### src/rtl/frame_buf_pkg.sv
// frame_buf_pkg: shared definitions for the frame buffer write side.
//   wr_state_t          - write FSM state encoding
//   ASSERT_L/DEASSERT_L - levels for the memory's active-low strobes
package frame_buf_pkg;

    typedef enum logic [1:0] {
        ST_IDLE = 2'h0,
        ST_HOLD = 2'h1,
        ST_GAP  = 2'h2
    } wr_state_t;

    localparam logic ASSERT_L   = 1'b0;
    localparam logic DEASSERT_L = 1'b1;

endpackage

### src/rtl/pix_fifo.sv
// pix_fifo: synchronous FIFO, registered occupancy count, no bypass.
//   pll0_pll_clk_clk, reset - clock, synchronous active-high reset
//   push, din               - write side (ignored when full)
//   pop, dout               - read side; dout shows the head combinationally
//   full, empty             - occupancy flags
module pix_fifo #(
    parameter int WIDTH = 33,
    parameter int DEPTH = 4
) (
    input  logic             pll0_pll_clk_clk,
    input  logic             reset,
    input  logic             push,
    input  logic             pop,
    input  logic [WIDTH-1:0] din,
    output logic [WIDTH-1:0] dout,
    output logic             full,
    output logic             empty
);

    localparam int PW = $clog2(DEPTH);

    logic [WIDTH-1:0] mem [DEPTH];
    logic [PW-1:0]    wr_ptr;
    logic [PW-1:0]    rd_ptr;
    logic [PW:0]      count;
    logic             do_push;
    logic             do_pop;

    assign do_push = push && !full;
    assign do_pop  = pop && !empty;
    assign full    = (count == (PW+1)'(DEPTH));
    assign empty   = (count == '0);
    assign dout    = mem[rd_ptr];

    always_ff @(posedge pll0_pll_clk_clk) begin
        if (do_push) begin
            mem[wr_ptr] <= din;
        end
    end

    always_ff @(posedge pll0_pll_clk_clk) begin
        if (reset) begin
            wr_ptr <= '0;
            rd_ptr <= '0;
            count  <= '0;
        end else begin
            if (do_push) begin
                wr_ptr <= wr_ptr + 1'b1;
            end
            if (do_pop) begin
                rd_ptr <= rd_ptr + 1'b1;
            end
            case ({do_push, do_pop})
                2'b10:   count <= count + 1'b1;
                2'b01:   count <= count - 1'b1;
                default: count <= count;
            endcase
        end
    end

endmodule

### src/rtl/frame_buf_wr_ctrl.sv
// frame_buf_wr_ctrl: buffers a pixel stream and writes it to the frame
// buffer memory at sequential, wrapping addresses, holding each write for
// WR_HOLD cycles followed by a one-cycle gap.
//   pll0_pll_clk_clk, reset     - clock, synchronous active-high reset
//   pix_data/pix_sof/pix_valid  - pixel stream in; pix_ready = FIFO not full
//   rd_en                       - memory read strobe (active-low), monitored
//   wr_addr/wr_data/wr_en       - memory write port (wr_en active-low)
//   frame_done                  - pulse in the gap after the last frame pixel
module frame_buf_wr_ctrl
    import frame_buf_pkg::*;
#(
    parameter int DATA_WIDTH   = 32,
    parameter int ADDR_WIDTH   = 29,
    parameter int ADDR_BASE    = 1,
    parameter int FRAME_PIXELS = 307200,
    parameter int FIFO_DEPTH   = 4,
    parameter int WR_HOLD      = 3
) (
    input  logic                  pll0_pll_clk_clk,
    input  logic                  reset,
    input  logic [DATA_WIDTH-1:0] pix_data,
    input  logic                  pix_sof,
    input  logic                  pix_valid,
    output logic                  pix_ready,
    input  logic                  rd_en,
    output logic [ADDR_WIDTH-1:0] wr_addr,
    output logic [DATA_WIDTH-1:0] wr_data,
    output logic                  wr_en,
    output logic                  frame_done
);

    localparam int FW = DATA_WIDTH + 1;
    localparam int CW = $clog2(WR_HOLD + 1);
    localparam logic [ADDR_WIDTH-1:0] BASE_ADDR = ADDR_WIDTH'(ADDR_BASE);
    localparam logic [ADDR_WIDTH-1:0] LAST_ADDR =
        ADDR_WIDTH'(64'(ADDR_BASE) + 64'(FRAME_PIXELS) - 64'd1);

    wr_state_t             state, state_next;
    logic [CW-1:0]         hold_cnt, hold_cnt_next;
    logic [ADDR_WIDTH-1:0] addr_cnt, addr_cnt_next;
    logic                  retry_valid, retry_next;
    logic [ADDR_WIDTH-1:0] wr_addr_next;
    logic [DATA_WIDTH-1:0] wr_data_next;
    logic                  wr_en_next;
    logic                  frame_done_next;

    logic                  fifo_push;
    logic                  fifo_pop;
    logic                  fifo_full;
    logic                  fifo_empty;
    logic [FW-1:0]         fifo_dout;

    assign pix_ready = !fifo_full;
    assign fifo_push = pix_valid && pix_ready;

    pix_fifo #(
        .WIDTH (FW),
        .DEPTH (FIFO_DEPTH)
    ) u_fifo (
        .pll0_pll_clk_clk (pll0_pll_clk_clk),
        .reset            (reset),
        .push             (fifo_push),
        .pop              (fifo_pop),
        .din              ({pix_sof, pix_data}),
        .dout             (fifo_dout),
        .full             (fifo_full),
        .empty            (fifo_empty)
    );

    always_comb begin
        state_next      = state;
        hold_cnt_next   = hold_cnt;
        addr_cnt_next   = addr_cnt;
        retry_next      = retry_valid;
        wr_addr_next    = wr_addr;
        wr_data_next    = wr_data;
        wr_en_next      = wr_en;
        frame_done_next = 1'b0;
        fifo_pop        = 1'b0;

        case (state)
            ST_IDLE: begin
                if (rd_en == DEASSERT_L) begin
                    // An interrupted write still sits in wr_addr/wr_data,
                    // so a retry only needs to re-assert the strobe.
                    if (retry_valid) begin
                        retry_next    = 1'b0;
                        wr_en_next    = ASSERT_L;
                        hold_cnt_next = CW'(1);
                        state_next    = ST_HOLD;
                    end else if (!fifo_empty) begin
                        fifo_pop      = 1'b1;
                        wr_data_next  = fifo_dout[DATA_WIDTH-1:0];
                        wr_addr_next  = fifo_dout[FW-1] ? BASE_ADDR : addr_cnt;
                        wr_en_next    = ASSERT_L;
                        hold_cnt_next = CW'(1);
                        state_next    = ST_HOLD;
                    end
                end
            end
            ST_HOLD: begin
                if (rd_en == ASSERT_L) begin
                    wr_en_next = DEASSERT_L;
                    retry_next = 1'b1;
                    state_next = ST_IDLE;
                end else if (hold_cnt == CW'(WR_HOLD)) begin
                    wr_en_next      = DEASSERT_L;
                    frame_done_next = (wr_addr == LAST_ADDR);
                    state_next      = ST_GAP;
                end else begin
                    hold_cnt_next = hold_cnt + 1'b1;
                end
            end
            ST_GAP: begin
                addr_cnt_next = (wr_addr == LAST_ADDR) ? BASE_ADDR : wr_addr + 1'b1;
                state_next    = ST_IDLE;
            end
            default: begin
                state_next = ST_IDLE;
            end
        endcase
    end

    always_ff @(posedge pll0_pll_clk_clk) begin
        if (reset) begin
            state       <= ST_IDLE;
            hold_cnt    <= '0;
            addr_cnt    <= BASE_ADDR;
            retry_valid <= 1'b0;
            wr_addr     <= '0;
            wr_data     <= '0;
            wr_en       <= DEASSERT_L;
            frame_done  <= 1'b0;
        end else begin
            state       <= state_next;
            hold_cnt    <= hold_cnt_next;
            addr_cnt    <= addr_cnt_next;
            retry_valid <= retry_next;
            wr_addr     <= wr_addr_next;
            wr_data     <= wr_data_next;
            wr_en       <= wr_en_next;
            frame_done  <= frame_done_next;
        end
    end

endmodule

### config.mk
export PLATFORM = ihp-sg13g2
export DESIGN_NAME = frame_buf_wr_ctrl
export DESIGN_NICKNAME = d
export VERILOG_FILES = /design/src/rtl/frame_buf_pkg.sv /design/src/rtl/pix_fifo.sv /design/src/rtl/frame_buf_wr_ctrl.sv
export SDC_FILE = /design/constraint.sdc
export NUM_CORES = 1
export LEC_CHECK = 0
export CORE_ASPECT_RATIO = 0.6
export CORE_MARGIN = 17
export CORE_UTILIZATION = 35
export CTS_CLUSTER_SIZE = 7
export DETAILED_ROUTE_END_ITERATION = 6
export DONT_BUFFER_PORTS = 1
export PLACE_DENSITY = 0.62
export SYNTH_ARGS = -nofsm -noshare
export SYNTH_HDL_FRONTEND = slang
export SYNTH_SLANG_ARGS = --single-unit
### constraint.sdc
create_clock -name pll0_pll_clk_clk -period 3.2 [get_ports pll0_pll_clk_clk]
set_clock_uncertainty 0.15 [all_clocks]
set_input_delay 0.64 -clock pll0_pll_clk_clk [delete_from_list [all_inputs] [get_ports pll0_pll_clk_clk]]
set_output_delay 0.64 -clock pll0_pll_clk_clk [all_outputs]
set_load 0.02 [all_outputs]
; Word level (Yosys, flattened, before mapping)
; Memory sizes are Yosys's and may differ from the RTL's. A register that Yosys moved wholly into a read port is not among the register bits.
; Index checks and enable logic that the tools add are counted.
[totals]
input_bits = 37
mem_bits_rw = 132
memories = 1
register_bits = 104
word_cells = 80
output_inout_bits = 64
[mem_list]
columns = memory, depth, word_bits, rd, rd_clocked_by_memory_dff, write_ports, line
row1 = u_fifo.mem, 4, 33, 1, 1, 1, pix_fifo.sv:22  ; logic [WIDTH-1:0] mem [DEPTH];
[op_classes]
n_addsub = 6
eq_ne = 13
bitwise = 5
n_mux = 29
n_reduce_logical = 15
[ops]
columns = op, count
row1 = $mux W29, 2
row2 = $add A29 B1 Y29 const B, 1
row3 = $eq A29 B19 Y1 const B, 1
row4 = $mux W2, 9
row5 = $mux W1, 13
row6 = $ne A2 B2 Y1 const B, 4
row7 = $pmux W2 S2, 2
row8 = $reduce_and A4 Y1, 2
row9 = $add A2 B1 Y2 const B, 3
row10 = $eq A2 B2 Y1 const B, 3
row11 = $ne A3 B3 Y1 const B, 2
row12 = $pmux W3 S2, 1
row13 = $reduce_and A3 Y1, 2
row14 = $not A1 Y1, 5
row15 = $reduce_and A5 Y1, 1
row16 = $eq A2 B1 Y1 const B, 2
row17 = $pmux W1 S2, 2
row18 = $reduce_bool A2 Y1, 2
row19 = $reduce_or A4 Y1, 1
row20 = $add A3 B1 Y3 const B, 1
row21 = $eq A3 B3 Y1 const B, 1
row22 = $logic_and A1 B1 Y1, 3
row23 = $logic_not A3 Y1, 1
row24 = $sub A3 B1 Y3 const B, 1
row25 = other kinds (2), 3

; Longest topological paths before layout
; Gate-level depths: netlist of run 1.
[depth]
depth_word = 8
depth_mapped = 9
mapped_depth_nobuf = 5

; Hierarchy
; A second synthesis of run 1 with hierarchy kept.
[unflattened]
hier_cells = 902
hier_area_um2 = 20290.4
[by_module_without_submodules]
columns = module, seq_area_each_um2, cells_per_inst, instances, area_each_um2
row1 = pix_fifo, 6907.4, 382, 1, 11570.4
row2 = frame_buf_wr_ctrl, 4751.9, 520, 1, 8720.0

; Worst setup path after synthesis of run 1
; No wires, ideal clock.
[synth_timing]
path_kind = input to register
from = input rd_en
to = register wr_addr[27]
slack_ns = 1.589
t_arrival_ns = 1.338
t_required_ns = 2.927
stages = 8
n_path_buf = 3
setup_ns = 0.123
path_cell_list = nor2b_1 > nand3b_1 > buf_2 > nor2_1 > buf_4 > buf_8 > a22oi_1 > nor2_1
[synth_via]
elab_chain_cells = 1
[synth_lines]
columns = item, line
row1 = "start, declared", frame_buf_wr_ctrl.sv:25  ; input logic rd_en,
row2 = $reduce_and A4 Y1 (no line), --
row3 = "end signal, assigned", frame_buf_wr_ctrl.sv:139  ; wr_addr <= wr_addr_next;
row4 = "end, declared", frame_buf_wr_ctrl.sv:26  ; output logic [ADDR_WIDTH-1:0] wr_addr,
; No other way between the ends.
; A chain may end at the register's enable or synchronous reset.

==> qor.yml, run 1 <==
status: "finished clean"
start_util_pct: 35.5
clkTransAtPathRegs_ns: 0.02
fin_crit_ns: 1.97
die-width_um: 340
yosysWarnings: 1
wl_per_cell_um: 30.7
drv_slew: 0
worst_slew_pin_slew_ns: 0.522
tapCellCount: 0
drv_fanout: 0
antenna_found_initial: 0
crit_type: "flip-flop to flip-flop"
grt_max_degree: 86
cts_tree: "done"
drtPass1Iterations: 6
hold_viol: 0
clock_sinks: 238
cts_buffers: 43
diodes: 0
syn_avg_cell_area_um2: 22.8
multi_input_area_um2: 7110
cts_resized: 0
setup_violations: 0
die_h_um: 218
leakage_nw: 2170
fp-row-count: 48
ctsRootBufferMaster: "buf_16"
synth_area_um2: 19700
worstPathRequired_ns: 3.19
h-tree-depth: 3
fp.coreArea_um2: 55500
slew_headroom_pct: 79.2
postCtsSetupBuffers: 0
grt_pass1_wl_mm: 53.0
ios: 101
total_power_w: 0.00911
r2r_slack_ns: 1.23
arrival_ns: 1.96
drtAntennaViolNets: 0
synth_area_leaders: "dfrbpq_1 59%, mux2_1 12%, mux4_1 6.4%, nand2_1 3.1%, a21oi_1 2.6%"
finalSetupTns_ns: 0
holdBufCountCts: 0
drc_errors: 0
crit_path_start_kind: "flip-flop"
drive_gt1_share_pct: 5.02
portBuffers: 0
critPathCaptureType: "flip-flop"
drv_cap: 0
synth-seq-cells: 238
gp_congestion: 0.483
grt_pass1_vias: 7258
fmaxAchievable_mhz: 508
p_per_area_nw_per_um2: 392
synth_cells: 862
via_count: 6605
dieArea_um2: 74000
via_per_inst: 5.82
vdd_drop_max_uv: 4560
drtIter0Drc: 178
nets: 1168
place_hpwl_mm: 25.5
clk_latency_ns: 0.27
syn2layout_area_growth_pct: 18.1
wl_mm: 34.9
layout_worst_path_cycle_share_pct: 61.5
grt_use_total_pct: 6.19
synth_top_area_cell: "dfrbpq_1"
cts_buffer_depth: 3
path_max_fanout: 8
gr-total-overflow: 0
yosysUniqueCellTypes: 35
ys.flop_type: "dfrbpq_1"
regArea_um2: 11700
yosysTopAreaCellShare_pct: 59.3
rsz0062_at_grt: "false"
fillers: 3208
seq_area_frac_synth_pct: 59.3
hp-class: "flip-flop to flip-flop"
==> layer usage <==
metal | wire length (um) | share of wire (%) | global-route usage [%]
Metal2 | 16500 | 47 | 12.8
Metal3 | 18100 | 52 | 11.9
Metal4 | 150 | 0.43 | 0
Metal5 | 30 | 0.086 | 0
==> worst paths after layout <==
path	start	to	cells after the start
hold reg to reg	addr_cnt[15]$_SDFFE_PP0P_	addr_cnt[15]$_SDFFE_PP0P_	2
setup reg to reg	flip-flop	wr_data[26]$_SDFFE_PP0P_	5
hold / removal	addr_cnt[15]$_SDFFE_PP0P_	addr_cnt[15]$_SDFFE_PP0P_	2
setup / recovery	flip-flop	wr_data[26]$_SDFFE_PP0P_	5
==> cell usage after synthesis (2+ instances only) <==
| cell type | instances |
|---|---|
| dfrbpq_1 | 238 |
| mux2_1 | 133 |
| nand2_1 | 84 |
| nor2_1 | 62 |
| a21oi_1 | 56 |
| mux4_1 | 33 |
| a22oi_1 | 29 |
| buf_1 | 29 |
| buf_2 | 23 |
| o21ai_1 | 22 |
| nor3_1 | 21 |
| xnor2_1 | 21 |
| nand3_1 | 17 |
| inv_1 | 16 |
| buf_4 | 11 |
| xor2_1 | 10 |
| nor4_1 | 9 |
| buf_8 | 8 |
| nand2b_1 | 6 |
| nand4_1 | 6 |
| nor2b_1 | 5 |
| and4_1 | 3 |
| nand3b_1 | 3 |
| nor4_2 | 3 |
| and2_1 | 2 |
| and3_1 | 2 |
| or4_1 | 2 |
==> state kept, by name (all words and copies together), names as in the netlist, named ones only <==
| signal | cells |
|---|---|
| wr_addr | 29 |
| hold_cnt | 2 |
| wr_en | 1 |
| u_fifo.wr_ptr | 2 |
| wr_data | 32 |
| retry_valid | 1 |
| state | 2 |
| u_fifo.mem | 132 |
| frame_done | 1 |
| u_fifo.rd_ptr | 2 |
| addr_cnt | 29 |
| u_fifo.count | 3 |
==> per-stage QoR <==
step | utilization, % | area, um^2 | hold WS [ns] | setup slack (ns) | std cells
after floorplan | - | 21400 | 0.117 | 1.59 | 1099
after global placement | 37.9 | 21000 | 0.135 | 1.02 | 1086
after detailed placement | 37.9 | 21000 | 0.132 | 0.944 | 1086
after CTS | 41.9 | 23200 | 0.135 | 1.18 | 1135
after global routing | 41.9 | 23200 | 0.157 | 1.10 | 1135
final | 41.9 | 23200 | 0.140 | 1.23 | 1135
==> cells in the final DEF, fill, tap and decap left out, types with 22 or more instances in the layout <==
master,count
nor2_1,62
a21oi_1,56
o21ai_1,22
mux2_1,133
tiehi,238
buf_16,49
mux4_1,33
buf_1,57
nand2_1,84
a22oi_1,29
dfrbpq_1,238
==> power by group <==
part	internal, W	switching [W]
Combinational	0.000542	0.000384
Clock	0.00222	0.000976
Sequential	0.00473	0.000256
==> kinds of logic (layout without fill, tap and decap cells) <==
family          count (synthesis)  after routing  share of synthesized area, %
buf+inv                        88            124                          4.57
compound gates                109            109                          5.34
flops                         238            238                          59.3
simple gates                  229            229                          9.84
other cells                     1            238                        0.0369
mux                           166            166                          18.7
xor+xnor                       31             31                          2.29
==> worst max-delay path, cell delays in order, from the launching register on <==
cell	delay, ns
dfrbpq_1	0.40
buf_1	0.42
buf_1	0.41
mux4_1	0.35
nand2_1	0.06
a21oi_1	0.06
==> cell type report <==
type	instances	area share [%]
clock buffers	49	9.57
repair buffers	59	1.86
multi-input cells	535	30.6
inverters	16	0.375
flip-flops and latches	238	50.2
tie cells	238	7.43
No activity file was read; power rests on OpenSTA's default activity.
==> run 2: changes to the inputs <==
==> constraint.sdc (replaced) <==
create_clock -name pll0_pll_clk_clk -period 2 [get_ports pll0_pll_clk_clk]
set_clock_uncertainty 0.15 [all_clocks]
set_input_delay 0.4 -clock pll0_pll_clk_clk [delete_from_list [all_inputs] [get_ports pll0_pll_clk_clk]]
set_output_delay 0.4 -clock pll0_pll_clk_clk [all_outputs]
set_load 0.02 [all_outputs]
==> qor.yml, run 2 (synthesized netlist as in run 1, its figures left out) <==
grt_pass1_vias: 7396  # +1.9%
rsz0062_at_grt: "false"
cp_top_family: "buffers and inverters"
cts_buffers: 43  # unchanged
die-width_um: 340  # unchanged
portBuffers: 0  # unchanged
die_h_um: 218  # unchanged
clockPowerShare_pct: 35.2  # about the same
fillers: 3221  # +0.41%
place_ws_ns: 0.318  # -0.626 ns
dieArea_um2: 74000  # unchanged
r2r_end: "wr_data[4]$_SDFFE_PP0P_"
r2r_start: "u_fifo.count[0]$_SDFFE_PP0P_"
drc_errors: 0  # unchanged
crit_path_start_kind: "flip-flop"
pwr-share-comb_pct: 10.5  # +0.3 points
grt_max_degree: 86  # unchanged
crit_top_cell: "buf_1"
whs_endpoint: "wr_addr[15]$_SDFFE_PP0P_"
place_hpwl_mm: 26.7  # +4.5%
hold_viol: 0  # unchanged
gp_congestion: 0.486  # +0.64%
setup_violations: 0  # unchanged
dr_wl_metal3_mm: 18.9  # +4.4%
grt_pass1_wl_mm: 54.0  # +2.0%
ctsRootBufferMaster: "buf_16"
diodes: 0  # unchanged
cts_buffer_depth: 3  # unchanged
intPower_w: 0.0120  # +60%
wl_mm: 35.8  # +2.7%
drtPass1Iterations: 4  # -2
critPathCaptureType: "flip-flop"
finalSetupTns_ns: 0  # unchanged
largest_reg_flops: 132  # unchanged
critPathBufInv: 3  # +1
start_util_pct: 35.5  # unchanged
wl_metal2_mm: 16.4  # -0.96%
leakage_nw: 2150  # -0.83%
clk_latency_ns: 0.27  # about the same
cts_tree: "done"
drv_slew: 0  # unchanged
place_area_um2: 21300  # +1.4%
syn2layout_area_growth_pct: 19.6
hp-class: "input port to flip-flop"
top_register: "u_fifo.mem"
holdBufCountCts: 0  # unchanged
drtIter0Drc: 204  # +15%
layout_worst_path_cycle_share_pct: 81.2  # +20 points
status: "finished clean"
worst_slack_ns: 0.375  # -0.856 ns
hold_path_startpoint: "reset"
holdPathStages: 1  # -1
power_switching_w: 0.00263  # +63%
antenna_found_initial: 0  # unchanged
fp.coreArea_um2: 55500  # unchanged
crit_type: "flip-flop to flip-flop"
worst_slew_pin_slew_ns: 0.462  # -0.0602 ns
cts_resized: 0  # unchanged
h-tree-depth: 3  # unchanged
worstRegToRegCells: 7  # +2
ios: 101  # unchanged
r2r_slack_ns: 0.38  # -0.86 ns
drtAntennaViolNets: 0  # unchanged
wl_per_cell_um: 30.8  # about the same
fp-row-count: 48  # unchanged
grt_use_total_pct: 6.36  # +0.18 points
path_max_fanout: 8  # unchanged
postCtsSetupBuffers: 0  # unchanged
p_per_area_nw_per_um2: 623  # +59%
tapCellCount: 0  # unchanged
worstPathRequired_ns: 1.98  # -1.21 ns
clock_sinks: 238  # unchanged
clkTransAtPathRegs_ns: 0.02  # about the same
fin_crit_ns: 1.62  # -0.344 ns
top_regs: "u_fifo.mem (132), wr_data (32)"
drive_gt1_share_pct: 6.01  # +0.99 points
nets: 1198  # +2.6%
fmaxAchievable_mhz: 615  # +21%
route.metal4.wl_um: 492  # +230%
gr-total-overflow: 0  # unchanged
drv_fanout: 0  # unchanged
power_frac_seq_pct: 54.4  # -0.3 points
cpPeakStageDelay_ns: 0.24  # -0.18 ns
vdd_drop_max_uv: 12000  # +160%
final_cell_mix: "238 x dfrbpq_1, 238 x tiehi, 133 x mux2_1"
slew_headroom_pct: 81.6  # +2.4 points
via_count: 6782  # +2.7%
worstPathCellList: "nor3_1 -> nand3b_1 -> buf_1 -> buf_1 -> buf_1 -> nand2_1 -> a21oi_1"
slowest_stage: "buf_1"
design_area_um2: 23500  # +1.3%
via_per_inst: 5.82  # about the same
drv_cap: 0  # unchanged
sw_frac_of_total_pct: 18.0  # +0.23 points
arrival_ns: 1.61  # -0.35 ns
[run 2: power groups by stage]
stage	Clock (W)	Combinational (W)	Sequential, W
4_1_cts	0.00520	0.00155	0.00798
5_1_grt	0.00538	0.00168	0.00805
3_5_place_dp	0	0.00153	0.00803
3_3_place_gp	0	0.00152	0.00802
2_1_floorplan	0	0.00132	0.00787
6_report	0.00515	0.00154	0.00796
[run 2: worst register-to-register path, stage by stage (launching register included)]
cell and delay (ns):
dfrbpq_1 0.23, nor3_1 0.19, nand3b_1 0.13, buf_1 0.15, buf_1 0.24, buf_1 0.22, nand2_1 0.09, a21oi_1 0.09
[run 2: final cells by class]
class,instances,area (um^2),share of cell area (%)
clock buffers,49,2220,9.45
inverters,16,87.1,0.370
multi-input cells,535,7110,30.2
flip-flops and latches,238,11700,49.6
tie cells,238,1730,7.34
repair buffers,89,724,3.08
[run 2: worst max path at each step]
stage	startpoint	end	slack [ns]	cells past startpoint
4_1_cts	u_fifo.count[0]$_SDFFE_PP0P_	wr_data[4]$_SDFFE_PP0P_	0.32	7
2_1_floorplan	wr_addr[3]$_SDFFE_PP0P_	addr_cnt[28]$_SDFFE_PP0P_	0.52	8
3_3_place_gp	pix_valid	u_fifo.mem[3][19]$_DFFE_PP_	0.33	5
3_5_place_dp	rd_en	wr_data[4]$_SDFFE_PP0P_	0.32	7
6_report	u_fifo.count[0]$_SDFFE_PP0P_	wr_data[4]$_SDFFE_PP0P_	0.38	7
5_1_grt	u_fifo.count[0]$_SDFFE_PP0P_	wr_data[4]$_SDFFE_PP0P_	0.15	7
[run 2: metal layers]
metal | vias up | GRT usage (%) | share of wire (%)
Metal1 | 3631 | - | -
Metal2 | 3078 | 13.1 | 46
Metal5 | - | 0 | 0
Metal4 | 0 | 0 | 1.4
Metal3 | 73 | 12.4 | 53
[run 2: stage by stage]
step           instances  total power, W  util [%]  hold WS [ns]
4_1_cts             1165          0.0147      42.4        0.0502
6_report            1165          0.0146      42.4        0.0517
2_1_floorplan       1099         0.00919         -         0.117
3_5_place_dp        1116         0.00956      38.4         0.135
5_1_grt             1165          0.0151      42.4        0.0617
3_3_place_gp        1116         0.00954      38.4         0.132
==> run 3: changes to the inputs <==
--- a/config.mk
+++ b/config.mk
@@ -5,6 +5,7 @@
 export SDC_FILE = /design/constraint.sdc
 export NUM_CORES = 1
 export LEC_CHECK = 0
+export ABC_AREA = 1
 export CORE_ASPECT_RATIO = 0.6
 export CORE_MARGIN = 17
 export CORE_UTILIZATION = 35
==> constraint.sdc (replaced) <==
create_clock -name pll0_pll_clk_clk -period 1.6 [get_ports pll0_pll_clk_clk]
set_clock_uncertainty 0.15 [all_clocks]
set_input_delay 0.32 -clock pll0_pll_clk_clk [delete_from_list [all_inputs] [get_ports pll0_pll_clk_clk]]
set_output_delay 0.32 -clock pll0_pll_clk_clk [all_outputs]
set_load 0.02 [all_outputs]
==> qor.yml, run 3 <==
drtAntennaViolNets: 0  # unchanged
synth-seq-cells: 238  # unchanged
drv_fanout: 0  # unchanged
yosysWarnings: 1  # unchanged
portBuffers: 0  # unchanged
cts_buffer_depth: 3  # unchanged
synth_area_leaders: "dfrbpq_1 59%, o21ai_1 14%, nand2_1 5.9%, a21oi_1 4.8%, inv_1 3.8%"
place_ws_ns: -0.386  # -0.705 ns
sw_frac_of_total_pct: 22.3  # +4.4 points
clk_latency_ns: 0.27  # about the same
wl_mm: 39.4  # +9.9%
cts_tree: "done"
rsz0062_at_grt: "true"
synth_comb_area_leader: "compound AO/OA/AOI/OAI gates"
grt_pass1_vias: 9181  # +24%
gr-total-overflow: 0  # unchanged
h-tree-depth: 3  # unchanged
route.metal4.wl_um: 357  # -27%
drtPass1Iterations: 4  # unchanged
drv_cap: 0  # unchanged
gp_congestion: 0.494  # +1.6%
synthSimpleGateAreaFrac_pct: 12.1  # +2.3 points
layout_worst_path_cycle_share_pct: 126  # +45 points
clkTransAtPathRegs_ns: 0.02  # about the same
crit_type: "flip-flop to flip-flop"
synth_compound_area_share_pct: 20.1  # +15 points
fmaxAchievable_mhz: 496  # -19%
final_cell_mix: "294 x o21ai_1, 238 x tiehi, 234 x dfrbpq_1"
ios: 101  # unchanged
p_per_area_nw_per_um2: 836  # +34%
hp-class: "input port to flip-flop"
path_max_fanout: 3  # -5
largest_reg_flops: 132  # unchanged
die_h_um: 217  # about the same
final_common_cell: "o21ai_1"
finalSetupTns_ns: -3.31  # -3.31 ns
drc_errors: 0  # unchanged
grt_pass1_wl_mm: 61.0  # +13%
setup_violations: 15  # +15
violations: "negative setup slack"
synthMuxAreaShare_pct: 0  # -19 points
worstPathRequired_ns: 1.60  # -0.38 ns
syn2layout_area_growth_pct: 26.8
arrival_ns: 2.02  # +0.41 ns
intPower_w: 0.0162  # +35%
seq_area_frac_synth_pct: 59.4  # +0.12 points
grt_max_degree: 47  # -45%
nets: 1646  # +37%
fin_crit_ns: 2.02  # +0.392 ns
via_per_inst: 5.39  # -7.4%
fp-row-count: 48  # unchanged
dr_wl_metal3_mm: 20.0  # +5.6%
syn_avg_cell_area_um2: 16.2  # -29%
diodes: 0  # unchanged
fin_hold_ws_ns: 0.0727  # +0.0211 ns
drtIter0Drc: 280  # +37%
clock_sinks: 238  # unchanged
ctsRootBufferMaster: "buf_16"
leakage_nw: 2050  # -4.7%
wl_metal2_mm: 19.0  # +16%
fp.coreArea_um2: 55400  # -0.16%
synth_top_area_cell: "dfrbpq_1"
top_regs: "u_fifo.mem (132), wr_data (32)"
power_switching_w: 0.00465  # +77%
pwr-share-comb_pct: 14.4  # +3.9 points
dieArea_um2: 73900  # -0.17%
worst_slack_ns: -0.417  # -0.792 ns
power_frac_seq_pct: 54.6  # +0.2 points
synth_cells: 1210  # +40%
drive_gt1_share_pct: 8.48  # +2.5 points
yosysUniqueCellTypes: 27  # -23%
crit_path_start_kind: "flip-flop"
worst_slew_pin_slew_ns: 0.286  # -0.176 ns
cts_buffers: 43  # unchanged
synth_xor_area_share_pct: 1.33  # -0.96 points
start_util_pct: 35.5  # about the same
tapCellCount: 0  # unchanged
synth.most_common_cell: "o21ai_1"
place_hpwl_mm: 29.5  # +11%
critPathCaptureType: "flip-flop"
antenna_found_initial: 0  # unchanged
status: "finished, violations left"
die-width_um: 340  # about the same
grt_use_total_pct: 6.96  # +0.59 points
clockPowerShare_pct: 31.0  # -4.2 points
synth_area_um2: 19600  # -0.19%
slew_headroom_pct: 88.6  # +7.0 points
via_count: 8710  # +28%
drv_slew: 0  # unchanged
hold_viol: 0  # unchanged
vdd_drop_max_uv: 16100  # +34%
top_register: "u_fifo.mem"
wl_per_cell_um: 24.4  # -21%
ys.flop_type: "dfrbpq_1"
synthTopCellsByCount: "294 x o21ai_1, 238 x dfrbpq_1, 160 x nand2_1, 137 x inv_1, 103 x a21oi_1"
yosysTopAreaCellShare_pct: 59.4  # +0.12 points
-- run 3: critical path: stages (launching register included) --
cell,delay (ns)
dfrbpq_2,0.18
nand2_2,0.06
nor3_2,0.10
nand4_1,0.17
nor3_2,0.11
nand4_1,0.12
buf_4,0.11
nor3_2,0.16
nand4_1,0.13
buf_2,0.12
nor3_2,0.13
nand4_1,0.15
nand2_1,0.07
nand2_2,0.05
nor2b_2,0.05
nor2b_1,0.03
-- run 3: path summary, 6_finish.rpt --
path,slack [ns],startpoint,depth (start not counted),to
setup reg to reg,-0.42,wr_addr[1]$_SDFFE_PP0P_,15,addr_cnt[28]$_SDFFE_PP0P_
hold / removal,0.07,pix_data[8],2,u_fifo.mem[0][8]$_DFFE_PP_
setup / recovery,-0.42,wr_addr[1]$_SDFFE_PP0P_,15,addr_cnt[28]$_SDFFE_PP0P_
hold reg to reg,0.13,u_fifo.mem[2][32]$_DFFE_PP_,2,u_fifo.mem[2][32]$_DFFE_PP_
-- run 3: routing by layer --
layer / GRT usage [%] / share of wire [%]
Metal2: 15.0 / 48
Metal4: 0.0519 / 0.91
Metal5: 0 / 0
Metal3: 13.0 / 51
-- run 3: cell type report --
cell class / instances / area (um^2)
multi-input combinational: 750 / 6670
sequential: 238 / 11700
clock buffer: 52 / 2240
timing repair buffer: 201 / 1830
inverter: 137 / 760
fill: 3299 / 30500
tie: 238 / 1730
-- run 3: repair_timing --
action,4_1_cts,5_1_grt
resized for setup,9,24
hold buffers,2,0
pin swaps,1,3
hold endpoints to repair,47,0
setup endpoints to repair,23,176
setup buffers,18,9
-- run 3: cells by family after synthesis --
family,count (synthesis)
other cells,1
compound gates,429
buf+inv,221
simple gates,303
xor+xnor,18
flops,238
-- run 3: power groups by stage --
stage	registers, W	logic [W]	clock network, W
after floorplan	0.0112	0.00198	0
after global placement	0.0114	0.00288	0
after detailed placement	0.0114	0.00294	0
after CTS	0.0114	0.00298	0.00656
after global routing	0.0115	0.00342	0.00679
final	0.0114	0.00300	0.00645
-- run 3: metrics by stage --
stage | power (W) | utilization (%) | instance area (um^2) | cells
finish | 0.0208 | 44.9 | 24900 | 1616
CTS | 0.0209 | 44.8 | 24800 | 1614
global placement | 0.0143 | 40.4 | 22400 | 1543
detailed placement | 0.0144 | 40.4 | 22400 | 1543
global route | 0.0217 | 44.9 | 24900 | 1616
floorplan | 0.0132 | - | 21400 | 1447
